==> src/rtl/pool2x2_stream.sv <==
// Streaming 2x2/stride-2 max/average pooling for one channel of a raster-order feature map.
// A pair register merges horizontal neighbours; a half-row line buffer merges vertical pairs.
module pool2x2_stream #(
   parameter int DATA_W = 8,
   parameter int IMG_W  = 8,
   parameter int IMG_H  = 8
) (
   input  logic              clk,
   input  logic              rst,
   input  logic              pool_mode,
   input  logic              in_valid,
   output logic              in_ready,
   input  logic [DATA_W-1:0] in_data,
   output logic              out_valid,
   input  logic              out_ready,
   output logic [DATA_W-1:0] out_data,
   output logic              frame_done
);

   localparam int CW   = $clog2(IMG_W);
   localparam int RW   = $clog2(IMG_H);
   localparam int HALF = IMG_W / 2;
   localparam int BW   = (HALF > 1) ? $clog2(HALF) : 1;

   logic [CW-1:0]     col;
   logic [RW-1:0]     row;
   logic [DATA_W-1:0] pair_q;
   logic              mode_q;
   logic              last_q;

   logic signed [DATA_W:0] line_buf [HALF];

   logic                     in_xfer, out_xfer;
   logic                     first_px, mode_eff;
   logic                     col_last, row_last, col_odd, row_odd;
   logic                     win_done;
   logic [BW-1:0]            buf_idx;
   logic signed [DATA_W:0]   pix_s, pair_s, pair_p, buf_v;
   logic signed [DATA_W+1:0] win_sum;
   logic [DATA_W-1:0]        win_val;

   // Valid/ready: a beat moves on a rising edge where valid && ready; the producer holds
   // valid and data steady until that edge, and ready may depend combinationally on out_ready.
   assign in_ready = !out_valid || out_ready;
   assign in_xfer  = in_valid && in_ready;
   assign out_xfer = out_valid && out_ready;

   assign first_px = (col == '0) && (row == '0);
   // The first pixel of a frame uses the live pool_mode, not the previous frame's latch.
   assign mode_eff = first_px ? pool_mode : mode_q;
   assign col_last = (col == CW'(IMG_W - 1));
   assign row_last = (row == RW'(IMG_H - 1));
   assign col_odd  = col[0];
   assign row_odd  = row[0];
   assign win_done = in_xfer && col_odd && row_odd;
   assign buf_idx  = BW'(col >> 1);

   assign pix_s  = {in_data[DATA_W-1], in_data};
   assign pair_s = {pair_q[DATA_W-1], pair_q};
   assign pair_p = mode_eff ? (pair_s + pix_s) : ((pair_s > pix_s) ? pair_s : pix_s);
   assign buf_v  = line_buf[buf_idx];

   // Two extra bits over a pixel hold the sum of four pixels; floor division is >>> 2.
   assign win_sum = {buf_v[DATA_W], buf_v} + {pair_p[DATA_W], pair_p};
   assign win_val = mode_eff ? DATA_W'(win_sum >>> 2)
                             : DATA_W'((buf_v > pair_p) ? buf_v : pair_p);

   always_ff @(posedge clk or posedge rst) begin
      if (rst) begin
         col        <= '0;
         row        <= '0;
         pair_q     <= '0;
         mode_q     <= 1'b0;
         last_q     <= 1'b0;
         out_valid  <= 1'b0;
         out_data   <= '0;
         frame_done <= 1'b0;
      end else begin
         frame_done <= out_xfer && last_q;
         if (in_xfer) begin
            if (first_px) mode_q <= pool_mode;
            if (!col_odd) pair_q <= in_data;
            if (col_last) begin
               col <= '0;
               row <= row_last ? '0 : row + RW'(1);
            end else begin
               col <= col + CW'(1);
            end
         end
         if (win_done) begin
            out_valid <= 1'b1;
            out_data  <= win_val;
            last_q    <= row_last && col_last;
         end else if (out_xfer) begin
            out_valid <= 1'b0;
         end
      end
   end

   // Buffer contents need no reset: each entry is written on an even row before the odd row reads it.
   always_ff @(posedge clk) begin
      if (in_xfer && col_odd && !row_odd) line_buf[buf_idx] <= pair_p;
   end

endmodule

==> config.mk <==
export PLATFORM = ihp-sg13g2
export DESIGN_NAME = pool2x2_stream
export DESIGN_NICKNAME = d
export VERILOG_FILES = /design/src/rtl/pool2x2_stream.sv
export SDC_FILE = /design/constraint.sdc
export NUM_CORES = 1
export LEC_CHECK = 0
export BUFFER_PORTS_ARGS = -buffer_cell sg13g2_buf_2
export CORE_UTILIZATION = 56
export CTS_BUF_LIST = sg13g2_buf_2
export DETAILED_ROUTE_END_ITERATION = 7
export PLACE_DENSITY = 0.74
export SLEW_MARGIN = 40
export SYNTH_ARGS = -nofsm -noshare
export SYNTH_HDL_FRONTEND = slang
export SYNTH_SLANG_ARGS = --single-unit
export TNS_END_PERCENT = 5
==> constraint.sdc <==
create_clock -name clk -period 3.25 [get_ports clk]
set_input_delay 0.4875 -clock clk [delete_from_list [all_inputs] [get_ports clk]]
set_output_delay 0.4875 -clock clk [all_outputs]
set_load 0.005 [all_outputs]
==> results.cfg <==
[detailed_routing]
ant_nets = 0
viasPerCell = 6.68
vias = 3937
drcViolationCount = 0
drtIter0Drc = 365
wl_mm = 14.6
wl_metal4_um = 670
wirelength_metal2_mm = 7.67
drtPass1Iterations = 4
wl_per_cell_um = 24.8
routed-wl-metal3_mm = 6.27

[clock_network]
numCtsBuffers = 17
cts_setup_buffers = 0
cts.path.max_buffers = 2
post_cts_resized = 0
clockRootBuffer = buf_2
cts.htree.levels = 4
cts.clk_slew.worst_paths_ns = 0.06
clk_latency_ns = 0.31
numClockSinks = 62
postCtsHoldBufs = 0
cts_tree = built

[sta]
timing.final.crit_share_pct = 91.4
relSlewSlack_pct = 67.7
fmax_mhz = 337
drv_slew = 0
min_period_ns = 2.97
hold_viol_final = 0
setup_ws_ns = 0.279
final.setup_skew_ns = 0.0115
tightest_slew_ns = 0.810
setup_viol = 0
rsz0062_at_grt = no
fin_setup_tns_ns = 0
drv_fanout = 1

[finish]
seqCellArea_mm2 = 0.00304
area_growth_syn_to_layout_pct = 3.23
multi_input_area_mm2 = 0.00453
final_nets = 602
finish.instance_area_mm2 = 0.00864
diodes = 0
drive_gt1_share_pct = 11.2
fillers = 779

[global_route]
grt_first_pass_wirelength_mm = 24.2
antenna_found_initial = 0
grt_util_all_layers_pct = 8.40
grt_pass1_vias = 3874
grt_max_degree = 17
grt-ovfl-total = 0

[synth]
synthSimpleGateAreaFrac_pct = 20.8
synth_top_cell_by_area = dfrbpq_1
ys_ff_latch = 62
synthFlopType = dfrbpq_1
synth_cell_types = 39
ys_warn_count = 1
synthMuxAreaShare_pct = 13.2
yosys-top-cells-area = dfrbpq_1 (36%), mux2_1 (7.2%), a221oi_1 (4.0%)
yosysSeqAreaShare_pct = 36.3
synth_xor_area_share_pct = 4.86
synth_comb_area_leader = simple AND/OR/NAND/NOR gates
syn_area_per_cell_um2 = 16.0
syn_inst = 524
synth_area_mm2 = 0.00837
synth-compound-area-share_pct = 15.4
yosys.area.top_type_share_pct = 36.3

[worst_setup_path]
cp-endpoint = out_data[5]
path_class = reg -> reg
crit_chain = buf_1, xor2_1, nor3_1, a221oi_1, o21ai_1, buf_1, nand3b_1, a21o_1, a22oi_1, nand4_1, a21o_1, a21o_1, a221oi_1, buf_1, mux2_2, a221oi_1
r2r-end = out_data[5]
reg2reg_depth = 16
critPathRequiredTime_ns = 3.41
critPathLaunch = pair_q[2]
cp_max_fo = 8
slowest_stage = nand3b_1
critPathCaptureType = flip-flop
worstPathArrival_ns = 3.13
r2r_start = pair_q[2]
cp_slowest_stage_delay_ns = 0.29
worst_setup_path_start_kind = flip-flop
reg2reg_slack_ns = 0.28

[place]
dpl_worst_slack_ns = 0.0638
port_buffers = 23
place_area_mm2 = 0.00848
dp_hpwl_mm = 11.6
place.gp.congestion = 0.495

[floorplanning]
rows = 31
die_width_um = 157
die_h_um = 157
num_tap_cells = 0
die_area_mm2 = 0.0247
placeableCoreArea_mm2 = 0.0143
ios = 24
initial_core_util_pct = 58.6

[hold_path]
hold_path.class = reg -> reg

[outcome]
violations = fanout limit
status = finished with violations

[run]
drv_cap = 0
-- critical path, delay by kind of cell, from the launching register on --
kind            cells  cell delay, ns
compound gates      8            1.11
simple gates        3            0.57
buf+inv             3            0.56
flops               1            0.25
mux                 1            0.22
xor+xnor            1            0.11
-- synth_stat cells, types with 14 or more instances --
cell	n
and2_1	14
nor2_1	43
a21oi_1	36
o21ai_1	36
mux2_1	33
a21o_1	15
a221oi_1	23
inv_1	23
nand2_1	36
xnor2_1	22
dfrbpq_1	62
buf_1	24
nand3_1	15
-- through the flow --
step	hold WS (ns)	std cells	util [%]
4_1_cts	0.301	589	60.5
6_report	0.300	589	60.5
5_1_grt	0.281	589	60.5
3_5_place_dp	0.282	570	59.3
2_1_floorplan	0.261	559	-
3_3_place_gp	0.276	570	59.3
-- worst min path at each step --
stage | startpoint | endpoint | slack (ns) | depth (start not counted)
after floorplan | last_q | last_q | 0.26 | 2
after global placement | mode_q | mode_q | 0.28 | 2
after detailed placement | last_q | frame_done | 0.28 | 1
after CTS | last_q | frame_done | 0.30 | 1
after global routing | out_ready | frame_done | 0.28 | 2
final | out_valid | frame_done | 0.30 | 1
-- layout by cell type (no fill, tap or decap), types with 2 or more instances in the layout --
cell type   n
nor4_1     11
mux4_1      8
or4_1       2
and3_1      8
nor2_1     43
buf_2      42
xor2_1      6
a22oi_1     6
nor3_2      2
nor3_1      8
tiehi      36
nor4_2      4
or2_2       2
a21oi_2     3
dfrbpq_1   62
o21ai_1    36
and2_1     14
inv_1      25
a21oi_1    36
nor2b_1     7
a221oi_1   23
or2_1       3
mux2_1     33
nand2_1    36
or3_1       3
nand3_1    15
buf_1      40
nand2b_1   11
xnor2_1    22
nand3b_1    7
nand4_1     6
mux2_2     10
a21o_1     15
-- layout make-up --
class                           instances  share of cell area (%)
Multi-Input combinational cell        384                    52.5
Sequential cell                        62                    35.2
Timing Repair Buffer                   65                    5.98
Tie cell                               36                    3.02
Clock buffer                           17                    1.78
Inverter                               23                    1.45
Clock inverter                          2                   0.126
-- sequential cells by signal, summed over array words and instances, names as in the netlist --
| signal | count |
|---|---|
| line_buf | 36 |
| mode_q | 1 |
| out_data | 8 |
| col | 3 |
| last_q | 1 |
| pair_q | 8 |
| frame_done | 1 |
| row | 3 |
| out_valid | 1 |
-- kinds of logic (layout without fill, tap and decap cells) --
group / after synthesis / in the layout
other cells: 1 / 36
simple gates: 186 / 186
mux: 51 / 51
xor+xnor: 28 / 28
flops: 62 / 62
compound gates: 119 / 119
buf+inv: 77 / 107
-- per-layer routing --
layer   part of all wire, %  GRT usage [%]
Metal4                  4.6         0.0367
Metal5                0.034              0
Metal2                   52           21.9
Metal3                   43           12.7
Power is not shown: default switching activity piles up to over one toggle a cycle in this logic, so the estimate is an artifact.
